[config.mk]
export PLATFORM = asap7
export DESIGN_NAME = wb_select_unit_flat
export DESIGN_NICKNAME = d
export VERILOG_FILES = /design/src/rtl/wb_select_unit_pkg.sv /design/src/rtl/wb_select_unit_if.sv /design/src/rtl/wb_select_unit_load_ext.sv /design/src/rtl/wb_select_unit.sv /design/src/flat_wrapper.sv
export SDC_FILE = /design/constraint.sdc
export NUM_CORES = 1
export LEC_CHECK = 0
export BUFFER_PORTS_ARGS = -buffer_cell BUFx4_ASAP7_75t_R
export CORE_ASPECT_RATIO = 0.75
export CORE_UTILIZATION = 35
export CORNER = TC
export CTS_BUF_LIST = BUFx8_ASAP7_75t_R
export DETAILED_ROUTE_END_ITERATION = 10
export GPL_ROUTABILITY_DRIVEN = 0
export PLACE_DENSITY = 0.59
export SLEW_MARGIN = 20
export SYNTH_ARGS = -nofsm -noshare
export SYNTH_HDL_FRONTEND = slang
export SYNTH_SLANG_ARGS = --single-unit
[constraint.sdc]
# times in ps, capacitances in fF
create_clock -name clk -period 310 [get_ports clk]
set_input_delay 31 -clock clk [delete_from_list [all_inputs] [get_ports clk]]
set_output_delay 31 -clock clk [all_outputs]
set_load 0.5 [all_outputs]
[src/rtl/wb_select_unit_pkg.sv]
// Shared encodings for the write-back selector.
// Covers destination select, data source, load op and FSM state codes.
package cpu_defs_pkg;

    localparam logic [1:0] A3_RD   = 2'd0;
    localparam logic [1:0] A3_RT   = 2'd1;
    localparam logic [1:0] A3_LINK = 2'd2;
    localparam logic [1:0] A3_NONE = 2'd3;

    localparam logic [1:0] WD_ALU = 2'd0;
    localparam logic [1:0] WD_DM  = 2'd1;
    localparam logic [1:0] WD_PC8 = 2'd2;
    localparam logic [1:0] WD_MDU = 2'd3;

    localparam logic [2:0] LD_LW  = 3'd0;
    localparam logic [2:0] LD_LH  = 3'd1;
    localparam logic [2:0] LD_LHU = 3'd2;
    localparam logic [2:0] LD_LB  = 3'd3;
    localparam logic [2:0] LD_LBU = 3'd4;

    typedef enum logic {
        IDLE     = 1'b0,
        WAIT_MDU = 1'b1
    } wb_state_t;

endpackage

[src/rtl/wb_select_unit_if.sv]
// MEM-to-WB bundle: instruction fields and sources in, register-file write out.
// master = MEM side / consumer of wr_*, slave = write-back selector.
interface wb_select_unit_if #(
    parameter int DATA_W = 32,
    parameter int ADDR_W = 5
);
    logic              flush;
    logic              in_valid;
    logic              in_ready;
    logic              reg_write;
    logic [1:0]        a3_sel;
    logic [1:0]        wd_sel;
    logic [2:0]        ld_op;
    logic [ADDR_W-1:0] rd;
    logic [ADDR_W-1:0] rt;
    logic [DATA_W-1:0] alu_out;
    logic [DATA_W-1:0] dm_out;
    logic [DATA_W-1:0] pc_plus8;
    logic              mdu_busy;
    logic [DATA_W-1:0] mdu_result;
    logic              wr_en;
    logic [ADDR_W-1:0] wr_addr;
    logic [DATA_W-1:0] wr_data;
    logic              align_err;

    modport master (
        output flush, in_valid, reg_write, a3_sel, wd_sel, ld_op,
        output rd, rt, alu_out, dm_out, pc_plus8, mdu_busy, mdu_result,
        input  in_ready, wr_en, wr_addr, wr_data, align_err
    );

    modport slave (
        input  flush, in_valid, reg_write, a3_sel, wd_sel, ld_op,
        input  rd, rt, alu_out, dm_out, pc_plus8, mdu_busy, mdu_result,
        output in_ready, wr_en, wr_addr, wr_data, align_err
    );

endinterface

[src/rtl/wb_select_unit_load_ext.sv]
// Sub-word load extraction and sign/zero extension.
// Ports: ld_op, offset (byte addr [1:0]), dm_out in; ext_data, misalign out.
module load_ext
    import cpu_defs_pkg::*;
#(
    parameter int DATA_W = 32
) (
    input  logic [2:0]        ld_op,
    input  logic [1:0]        offset,
    input  logic [DATA_W-1:0] dm_out,
    output logic [DATA_W-1:0] ext_data,
    output logic              misalign
);

    logic [7:0]  byte_sel;
    logic [15:0] half_sel;

    // Halfword select ignores offset[0]; misalignment is flagged instead.
    assign byte_sel = dm_out[{offset, 3'b000} +: 8];
    assign half_sel = dm_out[{offset[1], 4'b0000} +: 16];

    always_comb begin
        ext_data = dm_out;
        misalign = 1'b0;
        unique case (ld_op)
            LD_LB: ext_data = {{(DATA_W-8){byte_sel[7]}}, byte_sel};
            LD_LBU: ext_data = {{(DATA_W-8){1'b0}}, byte_sel};
            LD_LH: begin
                ext_data = {{(DATA_W-16){half_sel[15]}}, half_sel};
                misalign = offset[0];
            end
            LD_LHU: begin
                ext_data = {{(DATA_W-16){1'b0}}, half_sel};
                misalign = offset[0];
            end
            default: misalign = (offset != 2'b00);
        endcase
    end

endmodule

[src/rtl/wb_select_unit.sv]
// Write-back selector: destination/data mux, MDU stall FSM, output register.
// Ports: clk, reset (async, active-low), bus (slave side of wb_select_unit_if).
module wb_select_unit
    import cpu_defs_pkg::*;
#(
    parameter int DATA_W   = 32,
    parameter int ADDR_W   = 5,
    parameter int LINK_REG = 31
) (
    input  logic            clk,
    input  logic            reset,
    wb_select_unit_if.slave bus
);

    wb_state_t         state, state_n;
    logic              accept;
    logic              stall;
    logic              capture;
    logic [ADDR_W-1:0] addr;
    logic              we;
    logic [DATA_W-1:0] data;
    logic [DATA_W-1:0] ext_data;
    logic              misalign;
    logic [ADDR_W-1:0] hold_addr;
    logic              hold_we;
    logic              wr_en_q;
    logic [ADDR_W-1:0] wr_addr_q;
    logic [DATA_W-1:0] wr_data_q;
    logic              align_q;

    load_ext #(.DATA_W(DATA_W)) u_load_ext (
        .ld_op    (bus.ld_op),
        .offset   (bus.alu_out[1:0]),
        .dm_out   (bus.dm_out),
        .ext_data (ext_data),
        .misalign (misalign)
    );

    always_comb begin
        addr = '0;
        unique case (bus.a3_sel)
            A3_RD:   addr = bus.rd;
            A3_RT:   addr = bus.rt;
            A3_LINK: addr = ADDR_W'(LINK_REG);
            default: addr = '0;
        endcase
    end

    // Writes to $0 and reserved selects never reach the register file.
    assign we = bus.reg_write && (bus.a3_sel != A3_NONE) && (addr != '0);

    always_comb begin
        data = bus.alu_out;
        unique case (bus.wd_sel)
            WD_ALU:  data = bus.alu_out;
            WD_DM:   data = ext_data;
            WD_PC8:  data = bus.pc_plus8;
            default: data = bus.mdu_result;
        endcase
    end

    assign bus.in_ready = (state == IDLE);
    assign accept = bus.in_valid && bus.in_ready && !bus.flush;
    assign stall  = (bus.wd_sel == WD_MDU) && bus.mdu_busy;

    always_ff @(posedge clk or negedge reset) begin
        if (!reset) state <= IDLE;
        else        state <= state_n;
    end

    // Flush has priority over the MDU finishing in the same cycle.
    always_comb begin
        state_n = state;
        capture = 1'b0;
        unique case (state)
            IDLE: begin
                if (accept && stall) state_n = WAIT_MDU;
            end
            WAIT_MDU: begin
                if (bus.flush) begin
                    state_n = IDLE;
                end else if (!bus.mdu_busy) begin
                    state_n = IDLE;
                    capture = 1'b1;
                end
            end
            default: state_n = IDLE;
        endcase
    end

    always_ff @(posedge clk or negedge reset) begin
        if (!reset) begin
            hold_addr <= '0;
            hold_we   <= 1'b0;
            wr_en_q   <= 1'b0;
            wr_addr_q <= '0;
            wr_data_q <= '0;
            align_q   <= 1'b0;
        end else begin
            wr_en_q <= 1'b0;
            align_q <= 1'b0;
            if (accept) begin
                wr_addr_q <= addr;
                wr_data_q <= data;
                if (stall) begin
                    hold_addr <= addr;
                    hold_we   <= we;
                end else begin
                    wr_en_q <= we;
                    align_q <= misalign && (bus.wd_sel == WD_DM);
                end
            end else if (capture) begin
                wr_addr_q <= hold_addr;
                wr_data_q <= bus.mdu_result;
                wr_en_q   <= hold_we;
            end
        end
    end

    assign bus.wr_en     = wr_en_q;
    assign bus.wr_addr   = wr_addr_q;
    assign bus.wr_data   = wr_data_q;
    assign bus.align_err = align_q;

endmodule

[src/flat_wrapper.sv]
// flat-port wrapper written by rule: the top's interface ports become plain ports
module wb_select_unit_flat import cpu_defs_pkg::*;
#(
    parameter int DATA_W   = 32,
    parameter int ADDR_W   = 5,
    parameter int LINK_REG = 31
)
  (clk, reset, bus_flush, bus_in_valid, bus_reg_write, bus_a3_sel, bus_wd_sel, bus_ld_op, bus_rd, bus_rt, bus_alu_out, bus_dm_out, bus_pc_plus8, bus_mdu_busy, bus_mdu_result, bus_in_ready, bus_wr_en, bus_wr_addr, bus_wr_data, bus_align_err);
  wb_select_unit_if #(.DATA_W(DATA_W), .ADDR_W(ADDR_W)) bus_i ();
  input  logic clk;
  input  logic reset;
  input wire logic [$bits(bus_i.flush)-1:0] bus_flush;
  input wire logic [$bits(bus_i.in_valid)-1:0] bus_in_valid;
  input wire logic [$bits(bus_i.reg_write)-1:0] bus_reg_write;
  input wire logic [$bits(bus_i.a3_sel)-1:0] bus_a3_sel;
  input wire logic [$bits(bus_i.wd_sel)-1:0] bus_wd_sel;
  input wire logic [$bits(bus_i.ld_op)-1:0] bus_ld_op;
  input wire logic [$bits(bus_i.rd)-1:0] bus_rd;
  input wire logic [$bits(bus_i.rt)-1:0] bus_rt;
  input wire logic [$bits(bus_i.alu_out)-1:0] bus_alu_out;
  input wire logic [$bits(bus_i.dm_out)-1:0] bus_dm_out;
  input wire logic [$bits(bus_i.pc_plus8)-1:0] bus_pc_plus8;
  input wire logic [$bits(bus_i.mdu_busy)-1:0] bus_mdu_busy;
  input wire logic [$bits(bus_i.mdu_result)-1:0] bus_mdu_result;
  output wire logic [$bits(bus_i.in_ready)-1:0] bus_in_ready;
  output wire logic [$bits(bus_i.wr_en)-1:0] bus_wr_en;
  output wire logic [$bits(bus_i.wr_addr)-1:0] bus_wr_addr;
  output wire logic [$bits(bus_i.wr_data)-1:0] bus_wr_data;
  output wire logic [$bits(bus_i.align_err)-1:0] bus_align_err;
  assign bus_i.flush = bus_flush;
  assign bus_i.in_valid = bus_in_valid;
  assign bus_i.reg_write = bus_reg_write;
  assign bus_i.a3_sel = bus_a3_sel;
  assign bus_i.wd_sel = bus_wd_sel;
  assign bus_i.ld_op = bus_ld_op;
  assign bus_i.rd = bus_rd;
  assign bus_i.rt = bus_rt;
  assign bus_i.alu_out = bus_alu_out;
  assign bus_i.dm_out = bus_dm_out;
  assign bus_i.pc_plus8 = bus_pc_plus8;
  assign bus_i.mdu_busy = bus_mdu_busy;
  assign bus_i.mdu_result = bus_mdu_result;
  assign bus_in_ready = bus_i.in_ready;
  assign bus_wr_en = bus_i.wr_en;
  assign bus_wr_addr = bus_i.wr_addr;
  assign bus_wr_data = bus_i.wr_data;
  assign bus_align_err = bus_i.align_err;
  wb_select_unit #(.DATA_W(DATA_W), .ADDR_W(ADDR_W), .LINK_REG(LINK_REG)) u_core (.clk(clk), .reset(reset), .bus(bus_i));
endmodule
==> flow_summary_export.csv, run 1 <==
group,metric,value,unit
sta,setup_viol,0,
global_routing,track_usage,10.3,%
floorplanning,start_util,36.0,%
min_path,min_path_type,"in -> async",
power,clkPwrFrac,20.1,%
sta,finClkSkew,2.72,ps
floorplanning,die_y,13.4,um
clocking,htreeDepth,2,
sta,slew_viol_final,0,
detailed_routing,wl_m2,811,um
outcome,status,"completed",
sta,fmax,3590,MHz
global_routing,first_global_vias,5574,
detailed_routing,first_pass_iters,4,
placement,dp_hpwl,1560,um
detailed_routing,post-route-drc-count,0,
sta,final.period_utilization,89.8,%
detailed_routing,wl_per_cell,2.45,um
clocking,clock-sinks,46,
clocking,cts_buffer_depth,2,
finish,fin_cells,801,
critical_path,crit_chain,"BUFx3 > NAND2x1 > AO21x1 > BUFx3 > OA211x2 > AO211x2",
clocking,clk_latency,50,ps
sta,setup-tns-final,0,ps
power,combPwrFrac,47.8,%
sta,hold_violations,0,
clocking,ctsHoldBuffers,1,
critical_path,critPathTopFamily,"compound AO/OA/AOI/OAI gates",
logic_synthesis,synth_warnings,1,
clocking,post-cts-setup-buffers,0,
global_routing,grt_max_degree,47,
critical_path,critPathCaptureType,"flop",
sta,worst_pin_slew,143,ps
power,p_int,436,uW
clocking,cts_buffers,5,
logic_synthesis,netlist_area,60.2,um2
finish,fillers,939,
power,power_density,7610,nW/um2
critical_path,cpPeakStageDelay,63,ps
logic_synthesis,synth_area_per_cell,0.121,um2
critical_path,r2r_cells,6,
finish,n_antenna_cell,0,
sta,slew-limit-headroom,55.2,%
detailed_routing,wirelength,1960,um
finish,final_nets,869,
clocking,cts_resized,0,
critical_path,path_buf_inv,2,
global_routing,grt_overflow,0,
placement,dpl_cell_area,82.3,um2
finish,final_area,83.5,um2
power,pwr-share-seq,32.1,%
floorplanning,rows,41,
finish,multi_input_area,37.5,um2
finish,layout-drive-gt1-share,51.2,%
clocking,clk_pin_slew,19,ps
critical_path,startpoint_type,"flop",
logic_synthesis,ys_types,30,
global_routing,grt_first_pass_wirelength,2980,um
detailed_routing,drtIter0Drc,177,
finish,final_util,49.9,%
detailed_routing,via_count,5889,
critical_path,required,343,ps
sta,min_period,278,ps
sta,rsz0062_at_grt,"false",
critical_path,slowest_stage,"DFFASRHQNx1",
detailed_routing,post_drt_via_cell_ratio,7.35,
floorplanning,io_pins,191,
finish,area_growth,38.6,%
power,power.switching_fraction,31.3,%
floorplanning,dieWidth,17.1,um
floorplanning,core,167,um2
critical_path,arrival,311,ps
detailed_routing,drtAntennaViolNets,0,
placement,place_inst,792,
power,total_leakage_power,65.8,nW
finish,seq_area,17.4,um2
detailed_routing,wl_m4,198,um
critical_path,crit_top_cell,"BUFx3",
detailed_routing,dr_wl_m3,820,um
floorplanning,dieArea,229,um2
placement,port_buffers,190,
power,switchingPower,199,uW
logic_synthesis,synth-seq-cells,46,
logic_synthesis,synth-seq-area-share,28.9,%
power,irDropWorstVdd,2.54,mV
clocking,tritoncts,"done",
sta,holdWs,8.12,ps
flow_run,max-cap-violations,0,
critical_path,worstSetupPathType,"reg -> reg",
clocking,cts_root_buffer,"BUFx8",
critical_path,crit_cells,6,
critical_path,worstPathMaxFanout,39,
logic_synthesis,syn_inst,498,
## through the flow
stage | power, mW | setup slack, ps
2_1_floorplan | 0.385 | 47.4
3_3_place_gp | 0.510 | 39.8
3_5_place_dp | 0.511 | 34.4
4_1_cts | 0.638 | 36.3
5_1_grt | 0.659 | 23.2
6_report | 0.635 | 31.6
## power groups by stage
stage                     Clock [mW]  Combinational (mW)  Sequential, mW
after detailed placement           0               0.303           0.208
final                          0.128               0.304           0.204
after floorplan                    0               0.179           0.206
after global placement             0               0.302           0.207
after CTS                      0.129               0.305           0.204
after global routing           0.135               0.319           0.205
## state kept, by name (all words and copies together), names as in the netlist
signal	flops
u_core.hold_addr	5
u_core.bus.align_err	1
u_core.hold_we	1
u_core.bus.wr_addr	5
u_core.state	1
u_core.bus.wr_data	32
u_core.bus.wr_en	1
## routing by layer
| metal | vias up | track usage [%] | share of wire, % |
|---|---|---|---|
| M1 | 2198 | - | - |
| M2 | 3133 | 25.2 | 41 |
| M3 | 436 | 17.9 | 42 |
| M4 | 122 | 3.11 | 10 |
| M5 | 0 | 4.51 | 6.8 |
| M6 | 0 | 0 | 0 |
| M7 | - | 0 | 0 |
## cell families (layout without fill, tap and decap cells)
logic type	Yosys count	in the layout	share of synthesized area, %
compound gates	209	209	39.5
simple gates	152	152	22.2
buf+inv	88	264	8.76
flops	46	46	28.9
fa+ha+maj	1	1	0.218
other cells	1	46	0.0726
xor+xnor	1	1	0.266
## cell type report
class                      instances  area share, %
tap                               82           2.86
inverter                          50           2.69
multi-input combinational        363           44.9
tie                               46           2.41
timing repair buffer             206           24.9
sequential                        46           20.9
clock inverter                     3          0.297
clock buffer                       5           1.05
## cell usage after synthesis
library cell   n  area (um2)
OR5x1          1       0.117
AOI211x1       5       0.875
TIEHIx1        1      0.0437
MAJx2          1       0.131
INVx1         48        2.10
BUFx3          8       0.700
AO22x1         8        1.05
AND3x1        11       0.962
XNOR2x2        1       0.160
NAND2x1       14        1.22
BUFx6f         2       0.292
BUFx2         28        2.04
AO211x2        9        2.10
AO21x1        91        7.96
OA211x2       13        1.52
AO222x2        7        1.22
AO221x1       23        3.35
AND2x2        84        7.35
DFFASRHQNx1   46        17.4
INVx2          1      0.0583
OR4x1          2       0.204
OA33x2         1       0.146
AO21x2         1       0.102
OR3x1         25        2.19
INVx4          1      0.0875
NOR2x1        10       0.875
OA21x2        33        3.37
AND4x1         3       0.306
AO32x1        18        2.10
OR2x2          2       0.175
## path summary, 6_finish.rpt
kind	start	end	slack, ps
worst min-delay path	reset	u_core.bus.wr_data[9]$_DFFE_PN0P_	8
worst max-delay path	u_core.state$_DFF_PN0_	u_core.bus.wr_data[1]$_DFFE_PN0P_	32
worst max register to register	u_core.state$_DFF_PN0_	u_core.bus.wr_data[1]$_DFFE_PN0P_	32
min in group clk	bus_reg_write	u_core.bus.wr_en$_DFF_PN0_	11
max in group asynchronous	reset	u_core.hold_addr[1]$_DFFE_PN0P_	258
worst min register to register	u_core.hold_we$_DFFE_PN0P_	u_core.bus.wr_en$_DFF_PN0_	73
## placed cells by master (no fill, tap or decap), types with 2 or more instances in the layout
master	instances
BUFx4	190
AO21x1	91
AND2x2	84
INVx1	48
DFFASRHQNx1	46
TIEHIx1	46
OA21x2	33
OR3x1	25
AO221x1	23
AO32x1	18
BUFx3	15
NAND2x1	14
OA211x2	13
AND3x1	11
NOR2x1	10
AO211x2	9
AO22x1	8
AO222x2	7
AOI211x1	5
BUFx8	5
AND4x1	3
INVx2	2
INVx4	2
OR2x2	2
OR4x1	2
Power figures use the tool's default switching activity.
==> run 2, diff against run 1 <==
Settings changed: ABC_CLOCK_PERIOD_IN_PS set to 310, REMOVE_ABC_BUFFERS set to 1.
==> flow_summary_export.csv, run 2 (synthesis results as in run 1) <==
group,metric,value,unit
clocking,cts_buffer_depth,2,
finish,fillers,915,
critical_path,path_buf_inv,1,
clocking,clk_pin_slew,17,ps
sta,worst_pin_slew,130,ps
power,switchingPower,191,uW
finish,final_common_cell,"BUFx4",
min_path,min_path_type,"in -> async",
clocking,cts_root_buffer,"BUFx8",
power,power.switching_fraction,30.0,%
detailed_routing,first_pass_iters,4,
critical_path,arrival,316,ps
floorplanning,die_y,13.4,um
finish,final_util,49.9,%
power,irDropWorstVdd,2.45,mV
detailed_routing,wirelength,2030,um
sta,slew_viol_final,0,
power,pwr-share-seq,32.2,%
clocking,post-cts-setup-buffers,0,
power,power.total,636,uW
placement,port_buffers,190,
detailed_routing,drtAntennaViolNets,0,
global_routing,grt_first_pass_wirelength,3040,um
finish,fin_cells,802,
power,power_density,7600,nW/um2
sta,min_period,284,ps
sta,fmax,3520,MHz
floorplanning,start_util,36.0,%
critical_path,critPathTopFamily,"flip-flops",
sta,setup_viol,0,
clocking,cts_buffers,5,
floorplanning,core,167,um2
sta,final.period_utilization,91.5,%
critical_path,worst-r2r-setup-slack,26,ps
finish,area_growth,38.8,%
critical_path,slowest_stage,"DFFASRHQNx1",
floorplanning,dieWidth,17.1,um
finish,n_antenna_cell,0,
global_routing,track_usage,10.5,%
placement,place_inst,794,
critical_path,worstPathMaxFanout,24,
floorplanning,io_pins,191,
outcome,violations,"negative hold slack",
critical_path,worstSetupPathType,"reg -> reg",
clocking,tritoncts,"done",
clocking,htreeDepth,2,
outcome,status,"finished, violations left",
detailed_routing,post_drt_via_cell_ratio,7.36,
clocking,ctsHoldBuffers,0,
global_routing,grt_overflow,0,
critical_path,startpoint_type,"flop",
power,total_leakage_power,66.0,nW
floorplanning,rows,41,
finish,final_nets,870,
sta,finClkSkew,1.77,ps
sta,hold_violations,3,
global_routing,first_global_vias,5538,
detailed_routing,drtIter0Drc,176,
clocking,clock-sinks,46,
critical_path,r2r-start,"u_core.state$_DFF_PN0_",
power,p_int,444,uW
sta,rsz0062_at_grt,"false",
sta,holdWs,-2.67,ps
finish,layout-drive-gt1-share,51.1,%
critical_path,r2r_cells,6,
critical_path,crit_chain,"OR2x2 > AO21x1 > BUFx3 > NAND2x1 > OA211x2 > AO211x2",
critical_path,cpPeakStageDelay,82,ps
clocking,clk_latency,49,ps
finish,final_cell_mix,"190 x BUFx4, 91 x AO21x1, 84 x AND2x2",
critical_path,reg2reg_to,"u_core.bus.wr_data[1]$_DFFE_PN0P_",
power,clkPwrFrac,20.0,%
finish,largest_register_ffs,32,
detailed_routing,wl_per_cell,2.52,um
flow_run,max-cap-violations,0,
critical_path,required,342,ps
sta,slew-limit-headroom,59.2,%
detailed_routing,post-route-drc-count,0,
detailed_routing,via_count,5906,
critical_path,critPathCaptureType,"flop",
placement,dp_hpwl,1560,um
clocking,cts_resized,0,
global_routing,grt_max_degree,47,
power,combPwrFrac,47.8,%
floorplanning,dieArea,229,um2
run 2: cell types whose count changed in the layout (fill, tap and decap cells not counted):
cell and change:
INVx4 -1, BUFx2 -1, INVx1 +1, INVx5 -1, BUFx3 +2, BUFx8 +1
run 2: layer usage:
metal	wire (um)	up-vias	share of wire (%)	global-route usage, %
M4	213	135	11	3.82
M7	0	-	0	0
M3	844	442	42	18.5
M1	-	2200	-	-
M6	0	0	0	0
M2	823	3129	41	25.0
M5	144	0	7.1	4.49
run 2: worst max-delay path by stage:
stage	from	end	slack (ps)	depth (start not counted)
after floorplan	u_core.state$_DFF_PN0_	u_core.bus.wr_data[10]$_DFFE_PN0P_	-70	5
after global placement	u_core.state$_DFF_PN0_	u_core.bus.wr_data[5]$_DFFE_PN0P_	32	6
after detailed placement	u_core.state$_DFF_PN0_	u_core.bus.wr_data[1]$_DFFE_PN0P_	31	6
after CTS	u_core.state$_DFF_PN0_	u_core.bus.wr_data[1]$_DFFE_PN0P_	31	6
after global routing	u_core.state$_DFF_PN0_	u_core.bus.wr_data[1]$_DFFE_PN0P_	17	6
final	u_core.state$_DFF_PN0_	u_core.bus.wr_data[1]$_DFFE_PN0P_	26	6
run 2: metrics by stage:
stage                     instance area, um2  worst slack (ps)  setup TNS [ps]
after floorplan                         59.2             -70.4           -1333
after global placement                  82.4              32.2               0
after detailed placement                82.4              30.5               0
after CTS                               83.6              30.9               0
after global routing                    83.6              17.0               0
final                                   83.6              26.3               0
run 2: area by class of cell:
type | count | area, um2 | area share (%)
clock buffers | 6 | 1.05 | 1.26
multi-input cells | 363 | 37.5 | 44.8
flip-flops and latches | 46 | 17.4 | 20.9
repair buffers | 207 | 20.9 | 25.0
inverters | 50 | 2.25 | 2.69
tie cells | 46 | 2.01 | 2.41
clock inverters | 2 | 0.102 | 0.122
well taps | 82 | 2.39 | 2.86
run 2: power groups by stage:
stage / logic (mW) / registers, mW / clock network (mW)
2_1_floorplan: 0.167 / 0.206 / 0
3_3_place_gp: 0.302 / 0.208 / 0
3_5_place_dp: 0.303 / 0.208 / 0
4_1_cts: 0.305 / 0.205 / 0.129
5_1_grt: 0.318 / 0.207 / 0.134
6_report: 0.304 / 0.205 / 0.127
run 2: worst reg2reg max path, stage by stage, from the launching register on:
cell and delay [ps]:
DFFASRHQNx1 82, OR2x2 35, AO21x1 27, BUFx3 42
NAND2x1 28, OA211x2 29, AO211x2 24
==> run 3, diff against run 2 <==
Settings changed: CTS_BUF_LIST BUFx8_ASAP7_75t_R to unset.
==> flow_summary_export.csv, run 3 (synthesis results as in run 1) <==
group,metric,value,unit
flow_run,max-cap-violations,0,
clocking,cts_buffer_depth,2,
global_routing,grt_first_pass_wirelength,3040,um
sta,worst_pin_slew,131,ps
clocking,post-cts-setup-buffers,0,
finish,final_common_cell,"BUFx4",
detailed_routing,wl_per_cell,2.48,um
critical_path,crit_cells,6,
finish,final_area,84.7,um2
global_routing,first_global_vias,5556,
critical_path,worstSetupPathType,"reg -> reg",
critical_path,r2r-start,"u_core.state$_DFF_PN0_",
critical_path,reg2reg_to,"u_core.bus.wr_data[1]$_DFFE_PN0P_",
critical_path,endpoint,"u_core.bus.wr_data[1]$_DFFE_PN0P_",
sta,final.period_utilization,92.6,%
finish,final_cell_mix,"195 x BUFx4, 91 x AO21x1, 84 x AND2x2",
detailed_routing,post_drt_via_cell_ratio,7.34,
global_routing,grt_max_degree,47,
critical_path,required,352,ps
clocking,cts_buffers,5,
clocking,htreeDepth,2,
detailed_routing,drtAntennaViolNets,0,
outcome,violations,"negative hold slack",
finish,seq_area,17.4,um2
floorplanning,start_util,36.0,%
detailed_routing,post-route-drc-count,0,
critical_path,path_buf_inv,1,
clocking,cts_root_buffer,"BUFx4",
critical_path,critPathTopFamily,"flip-flops",
power,clkPwrFrac,18.4,%
floorplanning,dieWidth,17.1,um
placement,dpl_cell_area,82.4,um2
sta,slew-limit-headroom,59.2,%
detailed_routing,drtIter0Drc,175,
power,combPwrFrac,49.1,%
power,pwr-share-seq,32.6,%
sta,holdWs,-0.131,ps
global_routing,track_usage,10.5,%
outcome,status,"finished, violations left",
critical_path,r2r_cells,6,
floorplanning,die_y,13.4,um
critical_path,critPathLaunch,"u_core.state$_DFF_PN0_",
finish,layout-drive-gt1-share,52.4,%
power,power_density,7390,nW/um2
critical_path,critPathCaptureType,"flop",
power,power.total,626,uW
finish,multi_input_area,37.5,um2
finish,fin_cells,819,
min_path,min_path_type,"in -> async",
sta,fmax,3480,MHz
clocking,clk_latency,58,ps
finish,fillers,914,
sta,rsz0062_at_grt,"false",
finish,final_util,50.6,%
detailed_routing,via_count,6009,
critical_path,worstPathMaxFanout,24,
power,switchingPower,190,uW
floorplanning,io_pins,191,
finish,largest_register_ffs,32,
power,power.switching_fraction,30.4,%
finish,area_growth,40.5,%
critical_path,arrival,329,ps
floorplanning,rows,41,
sta,finClkSkew,2.62,ps
finish,final_nets,887,
critical_path,worst-r2r-setup-slack,23,ps
placement,dpl_worst_slack,30.5,ps
finish,n_antenna_cell,0,
clocking,clock-sinks,46,
sta,min_period,287,ps
detailed_routing,first_pass_iters,4,
clocking,clk_pin_slew,26,ps
floorplanning,dieArea,229,um2
placement,port_buffers,190,
floorplanning,core,167,um2
power,total_leakage_power,66.9,nW
critical_path,slowest_stage,"DFFASRHQNx1",
global_routing,grt_overflow,0,
power,irDropWorstVdd,2.49,mV
placement,place_inst,794,
clocking,tritoncts,"done",
clocking,cts_resized,0,
critical_path,startpoint_type,"flop",
detailed_routing,wirelength,2030,um
critical_path,cpPeakStageDelay,85,ps
sta,hold_violations,1,
power,p_int,436,uW
sta,slew_viol_final,0,
sta,setup_ws,22.9,ps
sta,setup_viol,0,
critical_path,crit_chain,"OR2x2 > AO21x1 > BUFx3 > NAND2x1 > OA211x2 > AO211x2",
placement,dp_hpwl,1560,um
run 3: cell count changes in the layout (fill, tap and decap cells not counted):
| cell | delta |
|---|---|
| INVx2 | -1 |
| BUFx10 | +1 |
| BUFx2 | +18 |
| BUFx8 | -5 |
| INVx1 | -1 |
| BUFx4 | +5 |
run 3: cell type report:
cell class | instances | share of cell area (%)
multi-input combinational | 363 | 44.3
inverter | 50 | 2.65
tie | 46 | 2.38
sequential | 46 | 20.6
clock buffer | 8 | 1.14
tap | 82 | 2.82
timing repair buffer | 224 | 26.1
run 3: power groups by stage:
stage	sequential, mW	clock (mW)	combinational [mW]
2_1_floorplan	0.206	0	0.167
3_3_place_gp	0.208	0	0.302
3_5_place_dp	0.208	0	0.303
4_1_cts	0.204	0.116	0.306
5_1_grt	0.206	0.122	0.322
6_report	0.204	0.115	0.307
run 3: how the worst min path moves through the flow:
| stage | startpoint | to | slack, ps |
|---|---|---|---|
| after floorplan | reset | u_core.bus.align_err$_DFF_PN0_ | 10 |
| after global placement | reset | u_core.bus.wr_data[16]$_DFFE_PN0P_ | 58 |
| after detailed placement | reset | u_core.bus.wr_data[16]$_DFFE_PN0P_ | 58 |
| after CTS | bus_mdu_result[29] | u_core.bus.wr_data[29]$_DFFE_PN0P_ | 0.2 |
| after global routing | bus_mdu_result[30] | u_core.bus.wr_data[30]$_DFFE_PN0P_ | 0.008 |
| final | reset | u_core.bus.wr_data[16]$_DFFE_PN0P_ | -0.1 |
run 3: routing by layer:
layer,wire [um],vias up,share of wire (%),global-route usage (%)
M1,-,2234,-,-
M2,819,3167,40,25.1
M3,839,474,41,18.4
M4,225,134,11,3.75
M5,147,0,7.2,4.58
M6,0,0,0,0
M7,0,-,0,0
run 3: through the flow:
| step | hold WS (ps) | setup TNS (ps) |
|---|---|---|
| after floorplan | 9.84 | -1333 |
| after global routing | 0.00841 | 0 |
| after CTS | 0.158 | 0 |
| after detailed placement | 58.3 | 0 |
| after global placement | 57.7 | 0 |
| final | -0.131 | 0 |
run 3: worst reg2reg max path, stage by stage, from the launching register on:
cell and delay (ps):
DFFASRHQNx1 85, OR2x2 35, AO21x1 27, BUFx3 42, NAND2x1 28, OA211x2 30
AO211x2 25
run 3: timing repair:
item,CTS,global route
endpoints found under the hold margin,49,13
setup endpoints to repair,0,0
hold buffers,4,13
